File: src/rtl/ref_sup_pkg.sv
// ref_sup_pkg: shared types and widths for the reference-clock supervisor.
//   sup_state_t : health FSM encoding (INIT/LOCK/DEGR/FAIL)
//   DEB_W       : debounce run-counter width
//   TDIV_W      : t1us-edge tick divider width
//   FDIV_W      : clk fallback tick divider width
package ref_sup_pkg;

  typedef enum logic [1:0] {
    ST_INIT = 2'd0,
    ST_LOCK = 2'd1,
    ST_DEGR = 2'd2,
    ST_FAIL = 2'd3
  } sup_state_t;

  localparam int DEB_W  = 16;
  localparam int TDIV_W = 10;
  localparam int FDIV_W = 15;

endpackage

File: src/rtl/ref_clk_supervisor_if.sv
// ref_clk_supervisor_if: bundle between the presence monitor / board logic
// and the supervisor.
//   master : drives err5_in, err64_in, t1us_in, alarm_clr; reads status
//   slave  : the supervisor side
// Optional macro ERR_COUNT_EN adds the cnt5/cnt64 fault-edge counters.
interface ref_clk_supervisor_if;
  logic       err5_in;
  logic       err64_in;
  logic       t1us_in;
  logic       alarm_clr;
  logic [1:0] state;
  logic       ref_ok;
  logic       fault5;
  logic       fault64;
  logic       alarm;
  logic       tick_1ms;
  logic       tick_src;
`ifdef ERR_COUNT_EN
  logic [7:0] cnt5;
  logic [7:0] cnt64;
`endif

  modport master (
    output err5_in, err64_in, t1us_in, alarm_clr,
    input  state, ref_ok, fault5, fault64, alarm, tick_1ms, tick_src
`ifdef ERR_COUNT_EN
    , input cnt5, cnt64
`endif
  );

  modport slave (
    input  err5_in, err64_in, t1us_in, alarm_clr,
    output state, ref_ok, fault5, fault64, alarm, tick_1ms, tick_src
`ifdef ERR_COUNT_EN
    , output cnt5, cnt64
`endif
  );
endinterface

File: src/rtl/ref_clk_supervisor_sync_edge.sv
// sync_edge: 2-FF synchroniser for an asynchronous level plus a registered
// one-clk rising-edge pulse.
//   clk, rst : clock, async active-high reset
//   d        : asynchronous input
//   q        : synchronised level
//   rise     : one-clk pulse, 3 clk after the input edge
module sync_edge (
  input  logic clk,
  input  logic rst,
  input  logic d,
  output logic q,
  output logic rise
);
  logic r_s1, r_s2, r_s3, r_rise;

  always_ff @(posedge clk or posedge rst) begin
    if (rst) begin
      r_s1   <= 1'b0;
      r_s2   <= 1'b0;
      r_s3   <= 1'b0;
      r_rise <= 1'b0;
    end else begin
      r_s1   <= d;
      r_s2   <= r_s1;
      r_s3   <= r_s2;
      r_rise <= r_s2 & ~r_s3;
    end
  end

  assign q    = r_s2;
  assign rise = r_rise;
endmodule

File: src/rtl/ref_clk_supervisor.sv
// ref_clk_supervisor: debounces the f5/f64 presence-monitor error levels,
// tracks reference health (INIT/LOCK/DEGR/FAIL), keeps a sticky alarm and
// emits a 1 ms tick from t1us edges (f64 healthy) or a clk divider.
//   clk, rst : 20 MHz clock, async active-high reset
//   sup      : ref_clk_supervisor_if.slave (inputs err5/err64/t1us/alarm_clr,
//              outputs state/ref_ok/fault5/fault64/alarm/tick_1ms/tick_src)
// Optional macro ERR_COUNT_EN: saturating fault5/fault64 rising-edge counters
// on sup.cnt5 / sup.cnt64, cleared by alarm_clr.
module ref_clk_supervisor
  import ref_sup_pkg::*;
#(
  parameter int DEB_CYC      = 1024,
  parameter int WARMUP_CYC   = 4096,
  parameter int TICK_DIV     = 1000,
  parameter int FALLBACK_DIV = 20000
) (
  input logic clk,
  input logic rst,
  ref_clk_supervisor_if.slave sup
);
  localparam int WARM_W = (WARMUP_CYC > 1) ? $clog2(WARMUP_CYC) : 1;

  // bit 0 = f5, bit 1 = f64
  logic [1:0]            w_raw_in;
  logic [1:0]            r_raw, r_qual;
  logic [1:0][DEB_W-1:0] r_deb_cnt;

  sup_state_t            r_state, w_nxt;
  logic [WARM_W-1:0]     r_warm;
  logic                  w_in_init, w_f5, w_f64, w_enter_bad;
  logic                  r_alarm;

  logic                  w_t1us_sync_unused, w_rise;
  logic                  w_src, r_src_q, w_chg;
  logic [TDIV_W-1:0]     r_tdiv;
  logic [FDIV_W-1:0]     r_fdiv;
  logic                  r_tick;

  assign w_raw_in = {sup.err64_in, sup.err5_in};

  // Debounce: run counter only advances while the registered raw level
  // disagrees with the qualified flag; any agreement restarts it.
  always_ff @(posedge clk or posedge rst) begin
    if (rst) begin
      r_raw     <= '0;
      r_qual    <= '0;
      r_deb_cnt <= '0;
    end else begin
      for (int i = 0; i < 2; i++) begin
        r_raw[i] <= w_raw_in[i];
        if (r_raw[i] == r_qual[i]) begin
          r_deb_cnt[i] <= '0;
        end else if (r_deb_cnt[i] == DEB_W'(DEB_CYC - 1)) begin
          r_qual[i]    <= r_raw[i];
          r_deb_cnt[i] <= '0;
        end else begin
          r_deb_cnt[i] <= r_deb_cnt[i] + 1'b1;
        end
      end
    end
  end

  // Health FSM: state register
  always_ff @(posedge clk or posedge rst) begin
    if (rst) begin
      r_state <= ST_INIT;
      r_warm  <= '0;
    end else begin
      r_state <= w_nxt;
      if (r_state == ST_INIT && r_warm != WARM_W'(WARMUP_CYC - 1))
        r_warm <= r_warm + 1'b1;
    end
  end

  // Health FSM: next state. Outside INIT the target depends only on the
  // qualified flags, so any state reaches any other in one step.
  always_comb begin
    w_nxt = r_state;
    if (r_state != ST_INIT || r_warm == WARM_W'(WARMUP_CYC - 1)) begin
      case (r_qual)
        2'b00:   w_nxt = ST_LOCK;
        2'b11:   w_nxt = ST_FAIL;
        default: w_nxt = ST_DEGR;
      endcase
    end
    w_enter_bad = (w_nxt != r_state) && (w_nxt == ST_DEGR || w_nxt == ST_FAIL);
  end

  assign w_in_init = (r_state == ST_INIT);
  assign w_f5      = r_qual[0] & ~w_in_init;
  assign w_f64     = r_qual[1] & ~w_in_init;

  // Alarm is edge-set (state entry), so a clear while still bad sticks.
  always_ff @(posedge clk or posedge rst) begin
    if (rst)                r_alarm <= 1'b0;
    else if (w_enter_bad)   r_alarm <= 1'b1;
    else if (sup.alarm_clr) r_alarm <= 1'b0;
  end

  sync_edge u_t1us (
    .clk  (clk),
    .rst  (rst),
    .d    (sup.t1us_in),
    .q    (w_t1us_sync_unused),
    .rise (w_rise)
  );

  // Tick source select; a change restarts both dividers and suppresses
  // the tick for that cycle.
  assign w_src = w_f64 | w_in_init;
  assign w_chg = w_src ^ r_src_q;

  always_ff @(posedge clk or posedge rst) begin
    if (rst) begin
      r_src_q <= 1'b1;
      r_tdiv  <= '0;
      r_fdiv  <= '0;
      r_tick  <= 1'b0;
    end else begin
      r_src_q <= w_src;
      r_tick  <= 1'b0;

      if (w_chg || w_src) begin
        r_tdiv <= '0;
      end else if (w_rise) begin
        if (r_tdiv == TDIV_W'(TICK_DIV - 1)) begin
          r_tdiv <= '0;
          r_tick <= 1'b1;
        end else begin
          r_tdiv <= r_tdiv + 1'b1;
        end
      end

      if (w_chg || !w_src) begin
        r_fdiv <= '0;
      end else if (r_fdiv == FDIV_W'(FALLBACK_DIV - 1)) begin
        r_fdiv <= '0;
        r_tick <= 1'b1;
      end else begin
        r_fdiv <= r_fdiv + 1'b1;
      end
    end
  end

`ifdef ERR_COUNT_EN
  logic [1:0]      r_fault_d;
  logic [1:0]      w_fault_rise;
  logic [1:0][7:0] r_cnt;

  assign w_fault_rise = {w_f64, w_f5} & ~r_fault_d;

  always_ff @(posedge clk or posedge rst) begin
    if (rst) begin
      r_fault_d <= '0;
      r_cnt     <= '0;
    end else begin
      r_fault_d <= {w_f64, w_f5};
      for (int i = 0; i < 2; i++) begin
        if (sup.alarm_clr)
          r_cnt[i] <= '0;
        else if (w_fault_rise[i] && r_cnt[i] != 8'hFF)
          r_cnt[i] <= r_cnt[i] + 1'b1;
      end
    end
  end

  assign sup.cnt5  = r_cnt[0];
  assign sup.cnt64 = r_cnt[1];
`endif

  assign sup.state    = r_state;
  assign sup.ref_ok   = (r_state == ST_LOCK);
  assign sup.fault5   = w_f5;
  assign sup.fault64  = w_f64;
  assign sup.alarm    = r_alarm;
  assign sup.tick_1ms = r_tick;
  assign sup.tick_src = w_src;
endmodule

File: src/flat_wrapper.sv
// flat-port wrapper written by rule: the top's interface ports become plain ports
module ref_clk_supervisor_flat import ref_sup_pkg::*;
#(
  parameter int DEB_CYC      = 1024,
  parameter int WARMUP_CYC   = 4096,
  parameter int TICK_DIV     = 1000,
  parameter int FALLBACK_DIV = 20000
)
  (clk, rst, sup_err5_in, sup_err64_in, sup_t1us_in, sup_alarm_clr, sup_state, sup_ref_ok, sup_fault5, sup_fault64, sup_alarm, sup_tick_1ms, sup_tick_src);
  ref_clk_supervisor_if sup_i ();
  input logic clk;
  input logic rst;
  input wire logic [$bits(sup_i.err5_in)-1:0] sup_err5_in;
  input wire logic [$bits(sup_i.err64_in)-1:0] sup_err64_in;
  input wire logic [$bits(sup_i.t1us_in)-1:0] sup_t1us_in;
  input wire logic [$bits(sup_i.alarm_clr)-1:0] sup_alarm_clr;
  output wire logic [$bits(sup_i.state)-1:0] sup_state;
  output wire logic [$bits(sup_i.ref_ok)-1:0] sup_ref_ok;
  output wire logic [$bits(sup_i.fault5)-1:0] sup_fault5;
  output wire logic [$bits(sup_i.fault64)-1:0] sup_fault64;
  output wire logic [$bits(sup_i.alarm)-1:0] sup_alarm;
  output wire logic [$bits(sup_i.tick_1ms)-1:0] sup_tick_1ms;
  output wire logic [$bits(sup_i.tick_src)-1:0] sup_tick_src;
  assign sup_i.err5_in = sup_err5_in;
  assign sup_i.err64_in = sup_err64_in;
  assign sup_i.t1us_in = sup_t1us_in;
  assign sup_i.alarm_clr = sup_alarm_clr;
  assign sup_state = sup_i.state;
  assign sup_ref_ok = sup_i.ref_ok;
  assign sup_fault5 = sup_i.fault5;
  assign sup_fault64 = sup_i.fault64;
  assign sup_alarm = sup_i.alarm;
  assign sup_tick_1ms = sup_i.tick_1ms;
  assign sup_tick_src = sup_i.tick_src;
  ref_clk_supervisor #(.DEB_CYC(DEB_CYC), .WARMUP_CYC(WARMUP_CYC), .TICK_DIV(TICK_DIV), .FALLBACK_DIV(FALLBACK_DIV)) u_core (.clk(clk), .rst(rst), .sup(sup_i));
endmodule
File: config.mk
export PLATFORM = ihp-sg13g2
export DESIGN_NAME = ref_clk_supervisor_flat
export DESIGN_NICKNAME = d
export VERILOG_FILES = /design/src/rtl/ref_sup_pkg.sv /design/src/rtl/ref_clk_supervisor_if.sv /design/src/rtl/ref_clk_supervisor_sync_edge.sv /design/src/rtl/ref_clk_supervisor.sv /design/src/flat_wrapper.sv
export SDC_FILE = /design/constraint.sdc
export NUM_CORES = 1
export LEC_CHECK = 0
export BUFFER_PORTS_ARGS = -buffer_cell sg13g2_buf_2
export CAP_MARGIN = 20
export CORE_AREA = 24 24 151 154
export CTS_BUF_LIST = sg13g2_buf_8
export DETAILED_ROUTE_END_ITERATION = 8
export DIE_AREA = 0 0 175 178
export GPL_TIMING_DRIVEN = 1
export SYNTH_ARGS = -nofsm -noshare
export SYNTH_HDL_FRONTEND = slang
export SYNTH_SLANG_ARGS = --single-unit
export TNS_END_PERCENT = 1
File: constraint.sdc
create_clock -name clk -period 4.35 [get_ports clk]
set_input_delay 0.2175 -clock clk [delete_from_list [all_inputs] [get_ports clk]]
set_output_delay 0.2175 -clock clk [all_outputs]
set_load 0.005 [all_outputs]
# Yosys cells after proc, flatten, opt, wreduce, memory -nomap -nowiden

Cells that the tools add are included.

Flip-flop bits (word level): 82
Input bits: 6
Output and inout bits: 8
Word-level logic and storage cells: 75

Add/sub/neg operators: 5
Eq/ne operators: 13
Mux-type cells: 18
Bitwise gates (word level): 9
Reduce and logical (&&, ||, !) cells: 14

Operator list:

| kind                  | number |
|---|---|
| $mux 16               | 4 |
| $add 16x1->16 const B | 2 |
| $eq 16x10->1 const B  | 2 |
| $mux 10               | 3 |
| $mux 15               | 2 |
| $add 15x1->15 const B | 1 |
| $eq 15x15->1 const B  | 1 |
| $add 12x1->12 const B | 1 |
| $eq 12x12->1 const B  | 1 |
| $ne 12x12->1 const B  | 1 |
| $add 10x1->10 const B | 1 |
| $eq 10x10->1 const B  | 1 |
| $mux 1                | 7 |
| $eq 2x2->1 const B    | 3 |
| $reduce_bool 2->1     | 3 |
| $logic_not 2->1       | 2 |
| $logic_or 1x1->1      | 4 |
| $not 1->1             | 4 |
| $pmux 2 s2            | 1 |
| $reduce_and 2->1      | 2 |
| $and 1x1->1           | 3 |
| $eq 1x1->1            | 2 |
| $eq 2x1->1 const B    | 1 |
| $logic_and 1x1->1     | 2 |
| other kinds (5)       | 5 |

# Longest topological paths before layout

Gate-level depths: netlist (run 1).

Depth after elaboration: 9
Mapped depth: 6
Depth with buffers taken out: 4

# By module

Synthesis (run 1) repeated with hierarchy kept, for this count alone.

Cells, all modules: 390
Area, all modules: 7052.5 µm²

Modules (own cells, without submodules):

| module             | instances | cells each | area each (µm²) | seq. area each (µm²) |
|---|---|---|---|---|
| ref_clk_supervisor | 1         | 384        | 6838.4          | 3821.1 |
| sync_edge          | 1         | 6          | 214.1           | 196.0 |

# Worst setup path before layout (run 1)

No wires, ideal clock.

Path kind: flip-flop to flip-flop
From: reg u_core.r_deb_cnt[16] (netlist bit)
To: reg u_core.r_deb_cnt[31] (netlist bit)
Setup time: 122 ps
Arrival time: 920 ps
Required time: 4228 ps
Slack: 3308 ps
Stages on the path, launching flop included: 6
Buffers on the path: 1
Cell sequence: dfrbpq_1 -> nand4_1 -> buf_1 -> or2_1 -> nor4_2 -> mux2_1

Cells in the longest elaborated chain, start to end: 3
Elaborated cells on any way between the ends: 4
Those cells by class: 1 x add/sub; 1 x eq/ne; 2 x mux

RTL lines:

| element                                              | RTL line                                           | source |
|---|---|---|
| from (decl)                                          | ref_clk_supervisor.sv:26                           | `logic [1:0][DEB_W-1:0] r_deb_cnt;` |
| from (signal, indexed assignment)                    | ref_clk_supervisor.sv:57                           | `r_deb_cnt[i] <= r_deb_cnt[i] + 1'b1;` |
| $add 16x1->16 / $eq 16x10->1 (equally long branches) | ref_clk_supervisor.sv:57, ref_clk_supervisor.sv:53 |  |
| $mux 16 *                                            | ref_clk_supervisor.sv:53                           | `end else if (r_deb_cnt[i] == DEB_W'(DEB_CYC - 1)) begin` |
| $mux 16 *                                            | ref_clk_supervisor.sv:51                           | `if (r_raw[i] == r_qual[i]) begin` |

Mark *: on every way between the ends. The rest lies on a longest branch, timed or not.
A chain may end at the register's enable or synchronous reset.

# Final worst setup path (run 1)

Same ends and word-level chain as after synthesis.

==> qor.yml, run 1 <==
worst_hold_path:
  min_from: "sup_t1us_in"
  min_path_cells: 1
  holdPathEnd: "u_core.u_t1us.r_s1"
  hold_path.class: "input pin to flop"
logic_synthesis:
  avgSynthCellArea_um2: 18.6
  ys_types: 29
  ys_seq_area_frac: 0.568
  yosysTopAreaCell: "dfrbpq_1"
  syn_area_um2: 7080
  synth.top_cell.area_share: 0.568
  syn_inst: 380
  synthesis.nets: 386
  ys_warn_count: 1
  ys_seq_elements: 82
  synth_area_leaders: "dfrbpq_1 57%, nor2_1 6.6%, xor2_1 5.5%"
layout:
  layout-drive-gt1-share: 0.0780
  final_nets: 430
  num-fill-cells: 908
  area_growth_pct: 9.54
  final_cell_mix: "82 x dfrbpq_1, 64 x nor2_1, 27 x inv_1, 27 x xor2_1, 25 x xnor2_1"
  mostFrequentLayoutCell: "dfrbpq_1"
  diodes: 0
floorplanning:
  nWellTaps: 0
  core-area_um2: 15800
  pin_count: 14
  fp.dieW_um: 175
  rows: 33
  start_util: 0.448
  dieArea_um2: 31200
  die_h_um: 178
routing:
  avgViaCountPerCell: 6.18
  drc: 0
  routed_wl_um: 9610
  drtIter0Drc: 111
  vias: 2696
  drt-wirelength-per-cell_um: 22.1
  detail-route-antenna-nets: 0
  firstDrtPassIters: 4
timing:
  rsz0062_at_grt: "no"
  post-route-min-period_ns: 1.25
  drv_fanout: 1
  finalCritPeriodShare: 0.287
  finalSetupTns_ns: 0
  whs_ns: 0.0778
  slew-limit-headroom: 0.820
  fmax_mhz: 802
  finalHoldViolCount: 0
  worst_slew_pin_slew_ns: 0.452
  drv_slew: 0
  setup_viol_count_final: 0
  clock_skew_ns: 0.00286
critical_path:
  worstSetupStartpointType: "flop"
  rrSetupSlack_ns: 3.10
  r2r-start: "u_core.r_deb_cnt[16]"
  cp-end-kind: "flop"
  cpPeakStageDelay_ns: 0.32
  path_class: "flop to flop"
  rr_worst_depth: 4
  cp.required_ns: 4.46
  crit_fanout: 7
  r2r_end: "u_core.r_deb_cnt[31]"
  cp_cell_sequence: "nand4_1 -> or2_1 -> nor4_2 -> mux2_1"
  crit_arrival_ns: 1.36
  cp_slowest_cell: "nand4_1"
grt:
  grt_max_degree: 17
  grt_pass1_vias: 2771
  grt_pass1_wl_um: 16300
  antenna_found_initial: 0
  grtUsageTotal: 0.0447
  gr-total-overflow: 0
cts:
  postCtsResizedCells: 0
  htree_levels: 4
  clk_pin_slew_ns: 0.03
  cts-hold-fix-buffers: 0
  cts_tree: "done"
  clockRootBuffer: "buf_8"
  cts_buffers: 17
  cts_setup_buffers: 0
  cts_buffer_depth: 2
  insertion_delay_ns: 0.23
  clock-sinks: 82
job:
  cap_viol_max_count: 0
place:
  finalWeightedCongestion: 0.483
  dp_hpwl_um: 6960
  portBuffers: 13
run_status:
  outcome: "complete, but fails checks"
  violations: "fanout limit"
pwr:
  p_leak_nw: 535
  peakVddDrop_uv: 1590
  p_per_area_nw_per_um2: 198
==> cell families (layout without fill, tap and decap cells) <==
logic type / after synthesis / in the layout / share of synthesized area
flip-flops: 82 / 82 / 0.568
AND/OR/NAND/NOR: 192 / 192 / 0.249
XOR/XNOR: 52 / 52 / 0.107
multiplexers: 10 / 10 / 0.0256
buffers and inverters: 22 / 78 / 0.0203
AO/OA/AOI/OAI: 22 / 22 / 0.0310
==> registers in the layout, indices dropped and copies added (netlist names), 2 cells and up <==
name,cells
u_core.r_deb_cnt,32
u_core.r_fdiv,15
u_core.r_warm,12
u_core.r_tdiv,10
u_core.r_qual,2
u_core.r_raw,2
u_core.sup.state,2
==> cell type report <==
cell class                 count  area, um^2  share of cell area
sequential                    82        4020               0.518
multi-input combinational    276        2920               0.376
clock buffer                  17         401              0.0517
timing repair buffer          34         270              0.0349
clock inverter                14        76.2             0.00983
inverter                      13        70.8             0.00913
==> cells in the mapped netlist <==
cell type  instances
a221oi_1           1
xor2_1            27
o21ai_1            9
nor2_2             1
and3_1             5
xnor2_1           25
and2_1             8
nor2_1            64
nand3_1           21
inv_1             13
nand2b_1           6
nor4_2             2
nand3b_1           2
dfrbpq_1          82
buf_2              4
nand2_1           21
and4_1             9
or2_1              5
nor2b_1            5
a21oi_1            8
nor4_1             8
nor3_1            12
a21o_1             4
nand4_1           17
mux2_1            10
or4_1              1
buf_1              5
nor3_2             1
or3_1              4
==> through the flow <==
step | cells | total power [mW] | setup WS, ns | cell area (um^2) | utilization
after detailed placement | 405 | 1.06 | 2.98 | 7280 | 0.460
after global routing | 436 | 1.59 | 3.00 | 7750 | 0.490
after global placement | 405 | 1.05 | 3.03 | 7280 | 0.460
after floorplan | 380 | 1.05 | 2.50 | 7080 | -
final | 436 | 1.54 | 3.10 | 7750 | 0.490
after CTS | 436 | 1.55 | 3.11 | 7750 | 0.490
==> how the worst max path moves through the flow <==
stage / from / to / slack [ns] / cells past startpoint
3_3_place_gp: rst / u_core.r_deb_cnt[3] / 3.03 / 6
2_1_floorplan: rst / u_core.r_deb_cnt[0] / 2.50 / 1
5_1_grt: u_core.r_deb_cnt[16] / u_core.r_qual[1] / 3.00 / 4
4_1_cts: u_core.r_deb_cnt[16] / u_core.r_deb_cnt[31] / 3.11 / 4
6_report: u_core.r_deb_cnt[16] / u_core.r_deb_cnt[31] / 3.10 / 4
3_5_place_dp: rst / u_core.r_deb_cnt[2] / 2.98 / 6
==> report_power, final <==
part	total, mW	internal [mW]	switching [mW]
sequential	1.02	1.02	0.00459
combinational	0.0220	0.00687	0.0151
clock	0.492	0.294	0.197
total	1.54	1.32	0.217
==> routing by layer <==
metal / track usage / vias to the layer above / wire, um
Metal5: 0 / - / 0
Metal3: 0.0700 / 34 / 4130
Metal4: 0 / 0 / 135
Metal1: - / 1465 / -
Metal2: 0.114 / 1197 / 5350
==> critical path, delay by kind of cell (launching register included) <==
| family | cells | cell delay, ns |
|---|---|---|
| muxes | 1 | 0.19 |
| DFF | 1 | 0.24 |
| and+or+nand+nor | 3 | 0.71 |
Power figures use the tool's default switching activity.
==> inputs of run 2 (changes only) <==
==> constraint.sdc (replaced) <==
create_clock -name clk -period 1.27 [get_ports clk]
set_input_delay 0.0635 -clock clk [delete_from_list [all_inputs] [get_ports clk]]
set_output_delay 0.0635 -clock clk [all_outputs]
set_load 0.005 [all_outputs]
==> run 2 against run 1 <==
Compared with the run above: the run still ends with fanout limit unresolved; clock skew is 0.00084 ns lower; die area unchanged; fmax up 9.5%; final area up 1.8%; clock power rose to 3.4 times the previous value; setup slack worse by 3.0 ns; critical path depth unchanged; non-clock buffer count rose by 14; first-iteration DRC count is 17% lower; largest cell class unchanged.
==> qor.yml, run 2 (synthesis results as in run 1) <==
layout:
  num-fill-cells: 899
  layout.cells.non_filler: 450
  largest_register: "u_core.r_deb_cnt"
  mostFrequentLayoutCell: "dfrbpq_1"
  final_cell_mix: "82 x dfrbpq_1, 64 x nor2_1, 29 x buf_1"
  final_nets: 444
  reg_top3: "u_core.r_deb_cnt (32), u_core.r_fdiv (15), u_core.r_warm (12)"
  diodes: 0
  largest_reg_flops: 32
  area_growth_pct: 11.5
  layout-drive-gt1-share: 0.0844
critical_path:
  worstSetupStartpointType: "flop"
  cp_cell_sequence: "nand4_1 -> nor3_2 -> nor2_1 -> o21ai_1"
  cp.required_ns: 1.37
  crit_fanout: 8
  path_class: "flop to flop"
  cp-end-kind: "flop"
  cp_slowest_cell: "nor3_2"
  crit_arrival_ns: 1.24
  cpPeakStageDelay_ns: 0.27
pwr:
  p_int_mw: 4.53
  seqPwrFrac: 0.664
  switching_share: 0.143
  peakVddDrop_uv: 10100
  p_sw_uw: 753
  p_leak_nw: 530
  p_per_area_nw_per_um2: 669
  p_comb_frac: 0.016
  p_clk_frac: 0.320
cts:
  cts_buffers: 17
  cts_tree: "done"
  clk_pin_slew_ns: 0.03
  clockRootBuffer: "buf_8"
  clock-sinks: 82
  htree_levels: 4
  cts_buffer_depth: 2
  insertion_delay_ns: 0.23
timing:
  post-route-min-period_ns: 1.14
  drv_fanout: 1
  fmax_mhz: 878
  drv_slew: 0
  rsz0062_at_grt: "no"
  worst_slew_pin_slew_ns: 0.305
  finalCritPeriodShare: 0.897
  clock_skew_ns: 0.00203
  finalSetupTns_ns: 0
  finalHoldViolCount: 0
  slew-limit-headroom: 0.878
  setup_viol_count_final: 0
place:
  dp.cells: 415
  portBuffers: 13
  dp_hpwl_um: 7180
  finalWeightedCongestion: 0.480
grt:
  grt_pass1_vias: 2957
  grt_pass1_wl_um: 16900
  grtUsageTotal: 0.0461
  grt_max_degree: 17
  antenna_found_initial: 0
  gr-total-overflow: 0
run_status:
  outcome: "complete, but fails checks"
  violations: "fanout limit"
floorplanning:
  fp.dieW_um: 175
  start_util: 0.448
  pin_count: 14
  dieArea_um2: 31200
  die_h_um: 178
  rows: 33
  nWellTaps: 0
  core-area_um2: 15800
routing:
  firstDrtPassIters: 5
  drtIter0Drc: 92
  drc: 0
  detail-route-antenna-nets: 0
  routed_wl_um: 9710
  avgViaCountPerCell: 6.15
  vias: 2766
  drt-wirelength-per-cell_um: 21.6
worst_hold_path:
  hold_path.class: "input pin to flop"
job:
  cap_viol_max_count: 0
[run 2: worst max-delay path: cells and delay by family, from the launching register on]
family | cells | cell delay, ns
compound gates | 1 | 0.12
flops | 1 | 0.22
simple gates | 3 | 0.67
[run 2: worst paths after layout]
check                           cells past startpoint                    to  slack, ns                from
worst max-delay path                                4      u_core.sup.alarm       0.13    u_core.r_warm[4]
worst min-delay path                                3      u_core.sup.alarm       0.04       sup_alarm_clr
worst max register to register                      4      u_core.sup.alarm       0.13    u_core.r_warm[4]
worst min register to register                      0       u_core.u_t1us.q       0.20  u_core.u_t1us.r_s1
max in group asynchronous                           4  u_core.r_deb_cnt[29]       0.72                 rst
min in group asynchronous                           3      u_core.r_tdiv[3]       0.19                 rst
[run 2: area by class of cell]
type | count | area [um^2] | area share
Multi-Input combinational cell | 276 | 2920 | 0.370
Clock buffer | 17 | 401 | 0.0508
Timing Repair Buffer | 48 | 410 | 0.0519
Inverter | 13 | 72.6 | 0.00919
Sequential cell | 82 | 4020 | 0.509
Clock inverter | 14 | 76.2 | 0.00965
[run 2: repair_timing]
item,CTS,global route
endpoints found under the setup margin,0,1
endpoints found under the hold margin,3,0
setup buffers,0,1
resized for setup,0,0
hold buffers,3,0
[run 2: layer usage]
metal / part of all wire / up-vias / wire length (um) / GRT usage
Metal1: - / 1500 / - / -
Metal2: 0.56 / 1233 / 5440 / 0.116
Metal3: 0.43 / 33 / 4160 / 0.0732
Metal4: 0.011 / 0 / 105 / 0
Metal5: 0 / - / 0 / 0
[run 2: power groups by stage]
stage / sequential (mW) / combinational (mW) / clock (mW)
floorplan: 3.54 / 0.0482 / 0
global placement: 3.54 / 0.0785 / 0
detailed placement: 3.54 / 0.0796 / 0
CTS: 3.51 / 0.0858 / 1.74
global route: 3.51 / 0.0943 / 1.84
finish: 3.51 / 0.0837 / 1.69
[run 2: metrics by stage]
step / utilization / power [mW] / setup WS, ns / cell area (um^2) / hold WS [ns]
final: 0.499 / 5.28 / 0.131 / 7890 / 0.0426
after global routing: 0.499 / 5.44 / 0.0262 / 7890 / 0.0283
after CTS: 0.499 / 5.33 / 0.130 / 7880 / 0.0326
after detailed placement: 0.465 / 3.62 / 0.151 / 7350 / 0.155
after global placement: 0.465 / 3.62 / 0.209 / 7350 / 0.156
after floorplan: - / 3.58 / 0.228 / 7080 / 0.0957
==> inputs of run 3 (changes only) <==
--- a/config.mk
+++ b/config.mk
@@ -8,7 +8,7 @@
 export BUFFER_PORTS_ARGS = -buffer_cell sg13g2_buf_2
 export CAP_MARGIN = 20
 export CORE_AREA = 24 24 151 154
-export CTS_BUF_LIST = sg13g2_buf_8
+export CTS_BUF_LIST = sg13g2_buf_4
 export DETAILED_ROUTE_END_ITERATION = 8
 export DIE_AREA = 0 0 175 178
 export GPL_TIMING_DRIVEN = 1
==> run 3 against run 2 <==
Compared with the run above: the flow still finishes with violations (fanout limit); wire length about the same; largest power group unchanged; flip-flop and latch count unchanged; non-clock buffer count up 1; clock skew up 0.0029 ns.
==> qor.yml, run 3 (synthesis results as in run 1) <==
run_status:
  outcome: "complete, but fails checks"
  violations: "fanout limit"
routing:
  avgViaCountPerCell: 6.14
  drt-wirelength-per-cell_um: 21.5
  routed_wl_um: 9710
  drc: 0
  drt-metal2-wl_um: 5410
  drtIter0Drc: 79
  vias: 2768
  firstDrtPassIters: 5
  dr_wl_metal3_um: 4160
  wl_metal4_um: 136
  detail-route-antenna-nets: 0
cts:
  clock-sinks: 82
  cts_buffers: 17
  cts_buffer_depth: 2
  clockRootBuffer: "buf_4"
  clk_pin_slew_ns: 0.05
  htree_levels: 4
  insertion_delay_ns: 0.29
  postCtsResizedCells: 0
  cts_tree: "done"
timing:
  setup_viol_count_final: 0
  rsz0062_at_grt: "no"
  slew-limit-headroom: 0.878
  drv_slew: 0
  post-route-min-period_ns: 1.13
  fmax_mhz: 887
  finalSetupTns_ns: 0
  clock_skew_ns: 0.00490
  drv_fanout: 1
  finalCritPeriodShare: 0.888
  worst_slew_pin_slew_ns: 0.306
  finalHoldViolCount: 0
layout:
  layout-drive-gt1-share: 0.0843
  final_nets: 445
  mostFrequentLayoutCell: "dfrbpq_1"
  layout.cells.non_filler: 451
  reg_top3: "u_core.r_deb_cnt (32), u_core.r_fdiv (15), u_core.r_warm (12)"
  area_growth_pct: 9.59
  largest_reg_flops: 32
  diodes: 0
  final_cell_mix: "82 x dfrbpq_1, 64 x nor2_1, 29 x buf_1"
  largest_register: "u_core.r_deb_cnt"
floorplanning:
  start_util: 0.448
  dieArea_um2: 31200
  fp.dieW_um: 175
  nWellTaps: 0
  core-area_um2: 15800
  die_h_um: 178
  pin_count: 14
  rows: 33
critical_path:
  cp-end-kind: "flop"
  crit_arrival_ns: 1.29
  path_buf_inv: 0
  cp_slowest_cell: "nor3_2"
  cp_cell_sequence: "nand4_1 -> nor3_2 -> nor2_1 -> o21ai_1"
  crit_fanout: 8
  crit_family: "simple AND/OR/NAND/NOR gates"
  worstSetupStartpointType: "flop"
  path_class: "flop to flop"
  startpoint: "u_core.r_warm[4]"
  cp.required_ns: 1.43
  cpPeakStageDelay_ns: 0.27
  r2r-start: "u_core.r_warm[4]"
pwr:
  p_total_mw: 4.70
  peakVddDrop_uv: 6360
  p_sw_uw: 672
  switching_share: 0.143
  p_per_area_nw_per_um2: 606
  p_clk_frac: 0.239
  p_comb_frac: 0.018
  p_leak_nw: 533
  seqPwrFrac: 0.743
  p_int_mw: 4.03
grt:
  gr-total-overflow: 0
  grt_max_degree: 17
  grtUsageTotal: 0.0454
  grt_pass1_vias: 2961
  grt_pass1_wl_um: 16900
  antenna_found_initial: 0
place:
  finalWeightedCongestion: 0.480
  portBuffers: 13
  dp_hpwl_um: 7180
  dp.cells: 415
worst_hold_path:
  hold_path.class: "input pin to async pin"
job:
  cap_viol_max_count: 0
run 3: cell count changes in the layout (fill, tap and decap cells not counted), sizes merged:
cell	previous run	this run
dlygate4sd3	3	4
run 3: per-stage QoR:
step | worst slack (ns) | area (um^2) | hold WS [ns] | utilization
global route | 0.0187 | 7760 | 0.132 | 0.491
finish | 0.143 | 7760 | 0.133 | 0.491
floorplan | 0.228 | 7080 | 0.0957 | -
detailed placement | 0.151 | 7350 | 0.155 | 0.465
global placement | 0.209 | 7350 | 0.156 | 0.465
CTS | 0.124 | 7740 | 0.131 | 0.490
run 3: layout make-up:
class	count	area, um^2
clock buffer	17	247
clock inverter	14	76.2
fill	908	8050
inverter	13	72.6
multi-input combinational	276	2920
sequential	82	4020
timing repair buffer	49	426
run 3: timing repair:
action / in CTS / in global routing
hold endpoints to repair: 4 / 0
setup endpoints to repair: 0 / 2
hold buffers: 4 / 0
setup buffers: 0 / 1
run 3: worst paths after layout:
check / end / cells after the start / slack, ns
max in group asynchronous: u_core.r_deb_cnt[29] / 4 / 0.77
worst min-delay path: u_core.r_tdiv[3] / 3 / 0.13
min in group clk: u_core.u_t1us.q / 0 / 0.20
worst max register to register: u_core.sup.alarm / 4 / 0.14
worst max-delay path: u_core.sup.alarm / 4 / 0.14
worst min register to register: u_core.u_t1us.q / 0 / 0.20
run 3: metal layers:
layer / vias to the layer above / global-route usage / part of all wire
Metal4: 2 / 0 / 0.014
Metal2: 1225 / 0.114 / 0.56
Metal5: - / 0 / 0.00062
Metal3: 40 / 0.0727 / 0.43
Metal1: 1501 / - / -
run 3: power groups by stage:
stage	Sequential, mW	Combinational, mW	Clock (mW)
after floorplan	3.54	0.0482	0
after global placement	3.54	0.0785	0
after detailed placement	3.54	0.0796	0
after CTS	3.49	0.0878	1.16
after global routing	3.49	0.0966	1.26
final	3.49	0.0858	1.12
run 3: tightest hold or removal path: stages:
cell and delay, ns:
buf_2 0.06, inv_2 0.04, buf_2 0.13
